$ cat config.mk
export PLATFORM = ihp-sg13g2
export DESIGN_NAME = alu_seq_divider
export DESIGN_NICKNAME = d
export VERILOG_FILES = /design/src/rtl/alu_pkg.sv /design/src/rtl/alu_seq_divider.sv
export SDC_FILE = /design/constraint.sdc
export NUM_CORES = 1
export LEC_CHECK = 0
export ABC_CLOCK_PERIOD_IN_PS = 1750
export BUFFER_PORTS_ARGS = -buffer_cell sg13g2_buf_4
export CAP_MARGIN = 20
export CELL_PAD_IN_SITES_DETAIL_PLACEMENT = 0
export CELL_PAD_IN_SITES_GLOBAL_PLACEMENT = 1
export CORE_UTILIZATION = 44
export CTS_BUF_LIST = sg13g2_buf_2 sg13g2_buf_4 sg13g2_buf_8
export DETAILED_ROUTE_END_ITERATION = 12
export PLACE_DENSITY_LB_ADDON = 0.1
export SLEW_MARGIN = 5
export SYNTH_ARGS = -nofsm -noshare
export SYNTH_HDL_FRONTEND = slang
export SYNTH_SLANG_ARGS = --single-unit
$ cat constraint.sdc
create_clock -name clk -period 1.75 [get_ports clk]
set_input_delay 0.2625 -clock clk [delete_from_list [all_inputs] [get_ports clk]]
set_output_delay 0.2625 -clock clk [all_outputs]
set_load 0.01 [all_outputs]
$ cat src/rtl/alu_pkg.sv
// ---------------------------------------------------------------------------
// alu_pkg
// Shared definitions for the 64-bit combinational alu and its clients.
//   - ALU_* : operation codes driven on the alu cntrl input
//   - div_state_t : control states of the sequential divider
// ---------------------------------------------------------------------------
package alu_pkg;

   localparam logic [2:0] ALU_PASS_B   = 3'b000;
   localparam logic [2:0] ALU_ADD      = 3'b010;
   localparam logic [2:0] ALU_SUBTRACT = 3'b011;
   localparam logic [2:0] ALU_AND      = 3'b100;
   localparam logic [2:0] ALU_OR       = 3'b101;
   localparam logic [2:0] ALU_XOR      = 3'b110;

   typedef enum logic [1:0] {
      IDLE = 2'd0,
      RUN  = 2'd1,
      DONE = 2'd2
   } div_state_t;

endpackage

$ cat src/rtl/alu_seq_divider.sv
// ---------------------------------------------------------------------------
// alu_seq_divider
// Multi-cycle unsigned WIDTH/WIDTH restoring divider (UDIV execution unit).
// One trial subtraction per clock is performed by the external shared alu.
// Ports:
//   clk, reset_n        : clock, synchronous active-low reset
//   start, ready        : request / accept handshake (start sampled in IDLE)
//   dividend, divisor   : operands, sampled with an accepted start
//   done                : one-cycle pulse when results are valid
//   quotient, remainder : results, held until the next accepted start
//   div_by_zero         : divisor was 0, held with the results
//   alu_A/B/cntrl       : drive the shared alu (quiet outside RUN)
//   alu_result/carry_out: alu response
// ---------------------------------------------------------------------------
module alu_seq_divider
   import alu_pkg::*;
#(
   parameter int WIDTH = 64,
   parameter int CNT_W = 7
) (
   input  logic             clk,
   input  logic             reset_n,
   input  logic             start,
   input  logic [WIDTH-1:0] dividend,
   input  logic [WIDTH-1:0] divisor,
   output logic             ready,
   output logic             done,
   output logic [WIDTH-1:0] quotient,
   output logic [WIDTH-1:0] remainder,
   output logic             div_by_zero,
   output logic [WIDTH-1:0] alu_A,
   output logic [WIDTH-1:0] alu_B,
   output logic [2:0]       alu_cntrl,
   input  logic [WIDTH-1:0] alu_result,
   input  logic             alu_carry_out
);

   div_state_t       state_q, state_d;
   logic [CNT_W-1:0] count_q;
   logic [WIDTH-1:0] q_reg_q;
   logic [WIDTH-1:0] rem_q;
   logic [WIDTH-1:0] divisor_q;

   logic [WIDTH-1:0] shifted;
   logic [WIDTH-1:0] q_next;
   logic [WIDTH-1:0] rem_next;
   logic             last_iter;

   // rem < 2^k after k iterations, so dropping rem's MSB loses nothing
   assign shifted   = {rem_q[WIDTH-2:0], q_reg_q[WIDTH-1]};
   assign q_next    = {q_reg_q[WIDTH-2:0], alu_carry_out};
   assign rem_next  = alu_carry_out ? alu_result : shifted;
   assign last_iter = (count_q == CNT_W'(WIDTH - 1));

   assign ready = (state_q == IDLE);
   assign done  = (state_q == DONE);

   always_comb begin
      state_d   = state_q;
      alu_A     = '0;
      alu_B     = '0;
      alu_cntrl = ALU_PASS_B;
      case (state_q)
         IDLE: begin
            if (start) begin
               state_d = (divisor == '0) ? DONE : RUN;
            end
         end
         RUN: begin
            alu_A     = shifted;
            alu_B     = divisor_q;
            alu_cntrl = ALU_SUBTRACT;
            if (last_iter) begin
               state_d = DONE;
            end
         end
         DONE:    state_d = IDLE;
         default: state_d = IDLE;
      endcase
   end

   always_ff @(posedge clk) begin
      if (!reset_n) begin
         state_q     <= IDLE;
         count_q     <= '0;
         q_reg_q     <= '0;
         rem_q       <= '0;
         divisor_q   <= '0;
         quotient    <= '0;
         remainder   <= '0;
         div_by_zero <= 1'b0;
      end else begin
         state_q <= state_d;
         case (state_q)
            IDLE: begin
               if (start) begin
                  divisor_q   <= divisor;
                  q_reg_q     <= dividend;
                  rem_q       <= '0;
                  count_q     <= '0;
                  div_by_zero <= 1'b0;
                  if (divisor == '0) begin
                     div_by_zero <= 1'b1;
                     quotient    <= '1;
                     remainder   <= dividend;
                  end
               end
            end
            RUN: begin
               rem_q   <= rem_next;
               q_reg_q <= q_next;
               count_q <= count_q + CNT_W'(1);
               if (last_iter) begin
                  quotient  <= q_next;
                  remainder <= rem_next;
               end
            end
            default: ;
         endcase
      end
   end

endmodule

==> flow_metrics.env, run 1 <==
export IMPL_reg2reg_slack_ns=0.12
export IMPL_slew_viol_final=0
export IMPL_min_period_ns=1.63
export IMPL_crit_end="remainder[14]$_SDFFE_PN0P_"
export IMPL_min_period_over_period_pct=93.0
export IMPL_clk_latency_ns=0.32
export IMPL_multi_input_area_um2=15200
export IMPL_n_tap_cell=0
export IMPL_fp_dieH_um=313
export IMPL_dp_hpwl_mm=75.7
export IMPL_gp_congestion=0.570
export IMPL_core_um2=76700
export IMPL_endpoint_kind="register"
export IMPL_dr_pass1_iters=5
export IMPL_finalHoldViolCount=0
export IMPL_antenna_found_initial=0
export IMPL_cts_htree_levels=3
export IMPL_fin_cells=3164
export IMPL_rsz0062_at_grt="no"
export IMPL_leakage_nw=2240
export IMPL_maxCapViolCount=0
export IMPL_cts_inserted_buffers=51
export IMPL_syn_to_final_growth_pct=33.4
export IMPL_setup_viol_count_final=0
export IMPL_n_fill_cell=4205
export IMPL_ant_nets=0
export IMPL_seq_area_um2=16100
export IMPL_rr_worst_depth=10
export IMPL_globalRouteTotalUtil_pct=11.9
export IMPL_die_area_um2=98100
export IMPL_worstReg2RegStart="state_q[1]$_SDFFE_PN0P_"
export IMPL_grt_pass1_wl_mm=137
export IMPL_synthCells=2159
export IMPL_die_w_um=313
export IMPL_drc=0
export IMPL_crit_required_ns=1.95
export IMPL_cts_root_buf="buf_8"
export IMPL_final_core_util_pct=59.2
export IMPL_critPathLaunch="state_q[1]$_SDFFE_PN0P_"
export IMPL_synthDistinctLibCells=29
export IMPL_cts_tree="done"
export IMPL_holdCritPathClass="primary input to register"
export IMPL_synth_seq_cells=329
export IMPL_num_rows=73
export IMPL_cp_arrival_ns=1.82
export IMPL_vias_per_cell=5.65
export IMPL_drt_total_wl_mm=91.4
export IMPL_criticalPathCategory="register to register"
export IMPL_max_vdd_ir_drop_mv=22.2
export IMPL_diodes=0
export IMPL_grt_overflow=0
export IMPL_outcome="completed"
export IMPL_grt_pass1_vias=18700
export IMPL_fanout_violations=0
export IMPL_synthesis_area_um2=34000
export IMPL_synth_top_flop_cell="dfrbpq_1"
export IMPL_io_pins=458
export IMPL_crit_fanout=8
export IMPL_finClkSkew_ns=0.0140
export IMPL_clock_sinks=329
export IMPL_setup_ws_ns=0.122
export IMPL_cp_start_kind="register"
export IMPL_relSlewSlack_pct=87.6
export IMPL_nets=3354
export IMPL_avgSynthCellArea_um2=15.8
export IMPL_drive_gt1_share_pct=22.4
export IMPL_powerDensity_nw_per_um2=400
export IMPL_clock_fmax_mhz=614
export IMPL_ys_seq_area_share_pct=47.3
export IMPL_dp_slack_ns=-0.212
export IMPL_tightest_slew_ns=0.312
export IMPL_total_power_w=0.0182
export IMPL_r2r_end="remainder[14]$_SDFFE_PN0P_"
export IMPL_cts_path_max_buffers=3
export IMPL_routedWlPerCell_um=28.9
export IMPL_routed_via_count=17900
export IMPL_grt_max_degree=9
export IMPL_port_buffers=456
export IMPL_drtIter0Drc=960
export IMPL_ys_warn_count=1
export IMPL_start_util_pct=44.4
export IMPL_clk_pin_slew_ns=0.03
export IMPL_place_inst=3103
## cell usage after synthesis (all sizes together), types with 2 or more instances
| cell | instances | share of area [%] |
|---|---|---|
| nand2 | 387 | 8.2 |
| nand4 | 4 | 0.13 |
| a22oi | 3 | 0.096 |
| and2 | 197 | 5.2 |
| buf | 216 | 7.0 |
| or4 | 2 | 0.085 |
| nor2 | 18 | 0.38 |
| mux2 | 67 | 3.6 |
| inv | 69 | 1.1 |
| nand3 | 193 | 5.1 |
| nor2b | 63 | 1.7 |
| nor3 | 4 | 0.11 |
| nor4 | 17 | 0.54 |
| a221oi | 129 | 5.5 |
| nand2b | 65 | 1.7 |
| dfrbpq | 329 | 47 |
| a21o | 2 | 0.075 |
| a21oi | 258 | 8.3 |
| o21ai | 132 | 3.5 |
## timing repair
item	4_1_cts	5_1_grt
setup buffers	2	0
hold buffers	0	0
setup endpoints to repair	47	92
gates resized for setup	6	11
## critical path, stage by stage, from the launching register on
cell and delay (ns):
dfrbpq_1 0.17, nand2b_2 0.13, buf_1 0.09, or4_1 0.23, buf_4 0.10, buf_2 0.15
buf_1 0.17, buf_1 0.15, a221oi_1 0.17, a21oi_1 0.08, nand3_1 0.06
## stage by stage
stage / hold slack, ns / instance area (µm²) / setup TNS [ns]
3_5_place_dp: 0.287 / 44000 / -17.13
6_report: 0.126 / 45400 / 0
5_1_grt: 0.0758 / 45400 / 0
3_3_place_gp: 0.281 / 44000 / -18.06
4_1_cts: 0.0834 / 45400 / 0
2_1_floorplan: 0.274 / 36400 / 0
## power by group
part	internal [W]	total, W	switching [W]
logic	0.00120	0.00260	0.00140
clock network	0.00241	0.00443	0.00202
registers	0.0109	0.0111	0.000250
## cell type report
cell class	count	share of cell area, %
Clock buffer	57	2.96
Clock inverter	2	0.0519
Inverter	69	0.839
Multi-Input combinational cell	1543	33.3
Sequential cell	329	35.5
Tie cell	330	5.27
Timing Repair Buffer	834	22.1
## kinds of logic (layout without fill, tap and decap cells)
| group | count (synthesis) | count (layout) | synth area share (%) |
|---|---|---|---|
| xor+xnor | 1 | 1 | 0.0426 |
| other cells | 2 | 330 | 0.0426 |
| mux | 67 | 67 | 3.57 |
| compound gates | 524 | 524 | 17.5 |
| flops | 329 | 329 | 47.3 |
| simple gates | 951 | 951 | 23.3 |
| buf+inv | 285 | 962 | 8.14 |
## per-layer routing
metal,up-vias,track usage (%),routed length (µm)
Metal5,-,0,2
Metal4,2,0.0388,2320
Metal3,368,19.1,40200
Metal2,8132,29.5,49000
Metal1,9363,-,-
## layout by cell type (no fill, tap or decap)
cell,instances
nand2b_2,1
inv_1,69
tiehi,329
buf_1,277
o21ai_1,132
nand2b_1,64
nor3_1,4
and3_1,1
dfrbpq_1,329
a21oi_2,92
xor2_1,1
nand4_1,4
and2_1,197
inv_8,1
nor2_1,18
nor4_1,17
inv_4,1
a21oi_1,166
or4_1,2
nor2b_1,63
a21o_1,2
tielo,1
buf_2,55
nand3_1,193
buf_8,82
buf_4,477
a221oi_1,129
nand2_1,387
mux2_1,67
a22oi_1,3
## sequential cells by signal, summed over array words and instances, names as in the netlist
register and count:
rem_q 63, div_by_zero 1, divisor_q 64, state_q 2
quotient 64, remainder 64, q_reg_q 64, count_q 7
## how the worst min path moves through the flow
stage | startpoint | endpoint | slack (ns) | depth (start not counted)
finish | divisor[27] | divisor_q[27]$_SDFFE_PN0P_ | 0.13 | 3
global route | divisor[30] | divisor_q[30]$_SDFFE_PN0P_ | 0.08 | 3
CTS | divisor[27] | divisor_q[27]$_SDFFE_PN0P_ | 0.08 | 3
detailed placement | divisor_q[51]$_SDFFE_PN0P_ | divisor_q[51]$_SDFFE_PN0P_ | 0.29 | 2
global placement | quotient[26]$_SDFFE_PN0P_ | quotient[26]$_SDFFE_PN0P_ | 0.28 | 2
floorplan | divisor_q[0]$_SDFFE_PN0P_ | divisor_q[0]$_SDFFE_PN0P_ | 0.27 | 2
(Power assumes the default switching activity.)
==> run 2: changes to the inputs <==
CELL_PAD_IN_SITES_DETAIL_PLACEMENT = 1   (was 0)
CORE_MARGIN = 30   (was default)
==> flow_metrics.env, run 2 (synthesis gave the netlist of run 1 again) <==
export IMPL_outcome="completed"
export IMPL_crit_cells=9
export IMPL_postCtsSetupRepairBufs=0
export IMPL_crit_fanout=8
export IMPL_port_buffers=456
export IMPL_drc=0
export IMPL_design_area_um2=45100
export IMPL_num_rows=73
export IMPL_relSlewSlack_pct=89.0
export IMPL_rsz0062_at_grt="yes"
export IMPL_crit_path_cell_trace="buf_4 > nor4_1 > nand4_1 > buf_1 > or4_1 > a21o_1 > buf_4 > buf_4 > a21oi_1"
export IMPL_p_seq_share_pct=61.3
export IMPL_grt_overflow=0
export IMPL_switching_share_pct=20.5
export IMPL_cts_path_max_buffers=3
export IMPL_die_w_um=338
export IMPL_max_stage_delay_ns=0.30
export IMPL_cts_root_buf="buf_8"
export IMPL_cts_tree="done"
export IMPL_placed_area_um2=43700
export IMPL_finalHoldViolCount=0
export IMPL_r2r_end="remainder[48]$_SDFFE_PN0P_"
export IMPL_total_power_w=0.0182
export IMPL_diodes=0
export IMPL_criticalPathCategory="primary input to register"
export IMPL_hold_depth=3
export IMPL_worstReg2RegStart="count_q[0]$_SDFFE_PN0P_"
export IMPL_fanout_violations=0
export IMPL_vias_per_cell=5.86
export IMPL_dp_hpwl_mm=87.8
export IMPL_max_vdd_ir_drop_mv=15.3
export IMPL_crit_end="quotient[26]$_SDFFE_PN0P_"
export IMPL_clock_fmax_mhz=611
export IMPL_cp_slowest_cell="or4_1"
export IMPL_endpoint_kind="register"
export IMPL_clk_pin_slew_ns=0.03
export IMPL_cp_start_kind="primary input"
export IMPL_tightest_slew_ns=0.276
export IMPL_core_um2=76700
export IMPL_layout_commonest_cell="buf_4"
export IMPL_cts_htree_levels=3
export IMPL_pwr_share_clk_pct=24.3
export IMPL_setup_viol_count_final=0
export IMPL_ant_nets=0
export IMPL_grt_pass1_wl_mm=151
export IMPL_min_period_over_period_pct=93.6
export IMPL_routedWlPerCell_um=33.1
export IMPL_power_switching_w=0.00372
export IMPL_combPwrFrac_pct=14.5
export IMPL_clock_sinks=329
export IMPL_cp_arrival_ns=1.83
export IMPL_n_tap_cell=0
export IMPL_drtIter0Drc=1114
export IMPL_min_period_ns=1.64
export IMPL_drt_total_wl_mm=104
export IMPL_dr_pass1_iters=4
export IMPL_clk_latency_ns=0.32
export IMPL_antenna_found_initial=0
export IMPL_crit_top_cell="buf_4"
export IMPL_globalRouteTotalUtil_pct=11.6
export IMPL_grt_pass1_vias=19300
export IMPL_start_util_pct=44.4
export IMPL_timing_critical_path_buf_inv=4
export IMPL_holdCritPathClass="primary input to register"
export IMPL_internal_power_w=0.0144
export IMPL_gp_congestion=0.579
export IMPL_rr_worst_depth=8
export IMPL_syn_to_final_growth_pct=32.4
export IMPL_finClkSkew_ns=0.0164
export IMPL_critPathLaunch="divisor[58]"
export IMPL_powerDensity_nw_per_um2=403
export IMPL_nets=3333
export IMPL_grt_max_degree=9
export IMPL_slew_viol_final=0
export IMPL_crit_required_ns=1.94
export IMPL_drive_gt1_share_pct=21.8
export IMPL_routed_via_count=18400
export IMPL_layout_common_cells="buf_4, nand2_1, dfrbpq_1, tiehi, buf_1"
export IMPL_cts_inserted_buffers=51
export IMPL_io_pins=458
export IMPL_maxCapViolCount=0
export IMPL_die_area_um2=114000
export IMPL_fp_dieH_um=338
export IMPL_leakage_nw=1960
export IMPL_path_delay_family="simple AND/OR/NAND/NOR gates"
export IMPL_reg2reg_slack_ns=0.13
-- run 2: cell count changes in the layout (fill, tap and decap cells not counted), sizes merged --
cell and change:
inv +1, buf -21
-- run 2: routing by layer --
metal | part of all wire (%) | GRT usage, % | up-vias | wire [µm]
Metal5 | 0.17 | 0.0602 | - | 182
Metal4 | 3.2 | 0.209 | 9 | 3340
Metal3 | 42 | 17.2 | 459 | 43500
Metal2 | 55 | 30.0 | 8615 | 57000
Metal1 | - | - | 9337 | -
-- run 2: what timing repair did --
action / 4_1_cts / 5_1_grt
hold buffers: 0 / 0
endpoints found under the setup margin: 9 / 73
gates resized for setup: 1 / 8
-- run 2: cell type report --
| type | count | area, µm² |
|---|---|---|
| inverter | 69 | 381 |
| clock buffer | 57 | 1340 |
| tie | 330 | 2400 |
| sequential | 329 | 16100 |
| fill | 5232 | 31600 |
| timing repair buffer | 813 | 9640 |
| multi-input combinational | 1543 | 15200 |
| clock inverter | 3 | 21.8 |
-- run 2: worst min path at each step --
| stage | start | to |
|---|---|---|
| 6_report | divisor[10] | divisor_q[10]$_SDFFE_PN0P_ |
| 3_3_place_gp | quotient[28]$_SDFFE_PN0P_ | quotient[28]$_SDFFE_PN0P_ |
| 2_1_floorplan | divisor_q[0]$_SDFFE_PN0P_ | divisor_q[0]$_SDFFE_PN0P_ |
| 5_1_grt | divisor[12] | divisor_q[12]$_SDFFE_PN0P_ |
| 3_5_place_dp | quotient[28]$_SDFFE_PN0P_ | quotient[28]$_SDFFE_PN0P_ |
| 4_1_cts | divisor[5] | divisor_q[5]$_SDFFE_PN0P_ |
-- run 2: per-stage QoR --
step	setup WS (ns)	std cells	hold slack (ns)	setup TNS (ns)	util, %
2_1_floorplan	0.417	2487	0.274	0	-
3_3_place_gp	-0.314	3083	0.281	-26.69	56.9
3_5_place_dp	-0.318	3084	0.286	-26.91	56.9
4_1_cts	0.0247	3144	0.0868	0	58.7
5_1_grt	-0.0313	3144	0.0821	-0.0671	58.8
6_report	0.112	3144	0.125	0	58.8
-- run 2: worst min-delay path: cells and delay by family --
family	cells	cell delay [ns]
AOI/OAI and AO/OA	1	0.05
buffers and inverters	1	0.06
and+or+nand+nor	1	0.03
-- run 2: power groups by stage --
stage | registers [W] | clock network, W | logic [W]
6_report | 0.0111 | 0.00441 | 0.00262
5_1_grt | 0.0112 | 0.00472 | 0.00288
4_1_cts | 0.0111 | 0.00446 | 0.00263
3_5_place_dp | 0.0112 | 0 | 0.00261
3_3_place_gp | 0.0112 | 0 | 0.00253
2_1_floorplan | 0.0112 | 0 | 0.00138
==> run 3: changes to the inputs <==
ABC_AREA = 1   (was default)
CORE_UTILIZATION = 43   (was 44)
==> flow_metrics.env, run 3 <==
export IMPL_outcome="completed"
export IMPL_synth_top_flop_cell="dfrbpq_1"
export IMPL_max_vdd_ir_drop_mv=12.0
export IMPL_yosys_cell_count_top_type="dfrbpq_1"
export IMPL_core_um2=76000
export IMPL_dp_hpwl_mm=80.4
export IMPL_yosys_area_top_type="dfrbpq_1"
export IMPL_clk_pin_slew_ns=0.03
export IMPL_relSlewSlack_pct=90.1
export IMPL_port_buffers=456
export IMPL_finClkSkew_ns=0.0109
export IMPL_routed_via_count=17000
export IMPL_cts_path_max_buffers=3
export IMPL_synthTopCellsByArea="dfrbpq_1, a21oi_1, nor2b_1"
export IMPL_syn_to_final_growth_pct=33.4
export IMPL_min_period_over_period_pct=91.7
export IMPL_reg2reg_slack_ns=0.16
export IMPL_cp_arrival_ns=1.81
export IMPL_ys_warn_count=1
export IMPL_yosys_area_top_type_share_pct=49.1
export IMPL_clk_latency_ns=0.32
export IMPL_globalRouteTotalUtil_pct=10.8
export IMPL_antenna_found_initial=0
export IMPL_cts_inserted_buffers=51
export IMPL_netlist_top_cells_count="dfrbpq_1, nand2_1, a21oi_1"
export IMPL_setup_tns_final_ns=0
export IMPL_place_inst=3110
export IMPL_clock_sinks=329
export IMPL_gp_congestion=0.583
export IMPL_num_rows=73
export IMPL_start_util_pct=43.2
export IMPL_grt_pass1_wl_mm=140
export IMPL_finalHoldViolCount=0
export IMPL_holdCritPathClass="primary input to register"
export IMPL_hold_depth=3
export IMPL_fin_cells=3173
export IMPL_min_from="divisor[50]"
export IMPL_vias_per_cell=5.36
export IMPL_r2r_end="remainder[59]$_SDFFE_PN0P_"
export IMPL_tightest_slew_ns=0.248
export IMPL_grt_pass1_vias=18400
export IMPL_wl_metal2_mm=53.5
export IMPL_grt_max_degree=9
export IMPL_rr_worst_depth=12
export IMPL_synthesis_area_um2=32800
export IMPL_leakage_nw=1990
export IMPL_fanout_violations=0
export IMPL_setup_viol_count_final=0
export IMPL_synth_seq_cells=329
export IMPL_n_fill_cell=5289
export IMPL_cts_htree_levels=3
export IMPL_post_cts_hold_buffer_count=0
export IMPL_placed_area_um2=42300
export IMPL_io_pins=458
export IMPL_cts_tree="done"
export IMPL_crit_required_ns=1.95
export IMPL_endpoint_kind="register"
export IMPL_route_metal3_wl_mm=39.9
export IMPL_grt_overflow=0
export IMPL_layout_common_cells="buf_4, dfrbpq_1, tiehi, nand2_1, a21oi_1"
export IMPL_cp_start_kind="primary input"
export IMPL_crit_fanout=8
export IMPL_n_tap_cell=0
export IMPL_powerDensity_nw_per_um2=431
export IMPL_dr_wl_metal4_mm=1.82
export IMPL_die_w_um=336
export IMPL_drt_total_wl_mm=95.3
export IMPL_clock_fmax_mhz=623
export IMPL_ant_nets=0
export IMPL_synthDistinctLibCells=24
export IMPL_synthCells=2212
export IMPL_avgSynthCellArea_um2=14.8
export IMPL_diodes=0
export IMPL_maxCapViolCount=0
export IMPL_slew_viol_final=0
export IMPL_drive_gt1_share_pct=23.2
export IMPL_cts_root_buf="buf_8"
export IMPL_layout_commonest_cell="buf_4"
export IMPL_fp_dieH_um=336
export IMPL_design_area_um2=43800
export IMPL_rsz0062_at_grt="no"
export IMPL_min_period_ns=1.60
export IMPL_routedWlPerCell_um=30.0
export IMPL_top_layer="Metal4"
export IMPL_min_to="divisor_q[50]$_SDFFE_PN0P_"
export IMPL_nets=3363
export IMPL_final_core_util_pct=57.6
export IMPL_criticalPathCategory="primary input to register"
export IMPL_drc=0
export IMPL_die_area_um2=113000
export IMPL_worstReg2RegStart="state_q[0]$_SDFFE_PN0P_"
export IMPL_ys_seq_area_share_pct=49.1
export IMPL_dr_pass1_iters=5
export IMPL_drtIter0Drc=710
==> run 3: cell type report <==
type / count / area [µm²] / share of cell area [%]
timing repair buffer: 745 / 9340 / 21.3
inverter: 201 / 1100 / 2.51
multi-input combinational: 1509 / 13400 / 30.7
clock inverter: 2 / 23.6 / 0.0539
clock buffer: 57 / 1340 / 3.07
tie: 330 / 2400 / 5.47
sequential: 329 / 16100 / 36.8
==> run 3: where the power goes <==
| group | total, W | switching [W] | internal (W) |
|---|---|---|---|
| clock network | 0.00444 | 0.00203 | 0.00241 |
| logic | 0.00319 | 0.00167 | 0.00152 |
| registers | 0.0113 | 0.000255 | 0.0110 |
==> run 3: routing by layer <==
layer   track usage, %  vias to the layer above
Metal5               0                        -
Metal4          0.0674                        0
Metal3            16.4                      214
Metal2            28.0                     7939
Metal1               -                     8851
==> run 3: how the worst max path moves through the flow <==
stage / from / cells past startpoint / to / slack, ns
global route: state_q[1]$_SDFFE_PN0P_ / 13 / remainder[52]$_SDFFE_PN0P_ / 0.001
detailed placement: divisor[61] / 16 / remainder[48]$_SDFFE_PN0P_ / -0.48
CTS: divisor[61] / 16 / remainder[48]$_SDFFE_PN0P_ / 0.003
global placement: divisor[61] / 13 / quotient[11]$_SDFFE_PN0P_ / -0.07
finish: divisor[53] / 16 / remainder[48]$_SDFFE_PN0P_ / 0.15
floorplan: count_q[0]$_SDFFE_PN0P_ / 12 / quotient[33]$_SDFFE_PN0P_ / 0.45
==> run 3: cell families (layout without fill, tap and decap cells) <==
family	after synthesis	after routing	share of synthesized area [%]
AOI/OAI and AO/OA	464	464	12.9
buffers and inverters	372	1005	9.93
other	2	330	0.0442
and+or+nand+nor	1045	1045	28.0
DFF	329	329	49.1
==> run 3: metrics by stage <==
stage          total power, W  setup WS (ns)  hold slack, ns
2_1_floorplan          0.0131          0.449           0.269
3_3_place_gp           0.0144        -0.0696           0.279
3_5_place_dp           0.0145         -0.476           0.283
4_1_cts                0.0189        0.00273           0.111
5_1_grt                0.0196        0.00131          0.0912
6_report               0.0189          0.145           0.153
==> run 3: repair_timing <==
item	4_1_cts	5_1_grt
endpoints found under the hold margin	0	0
resized for setup	14	25
setup endpoints to repair	76	83
setup buffers	2	2
pin swaps	1	0
gates cloned	0	0
==> run 3: critical path: stages <==
cell	delay (ns)
buf_4	0.06
nor2_1	0.09
nand2_1	0.07
nor2_1	0.12
nand2_1	0.09
nor2_2	0.09
nand2_2	0.10
nand2_1	0.09
buf_2	0.12
buf_8	0.09
buf_2	0.15
buf_8	0.11
buf_1	0.14
nand3_1	0.12
nand2_1	0.06
nor2b_1	0.04
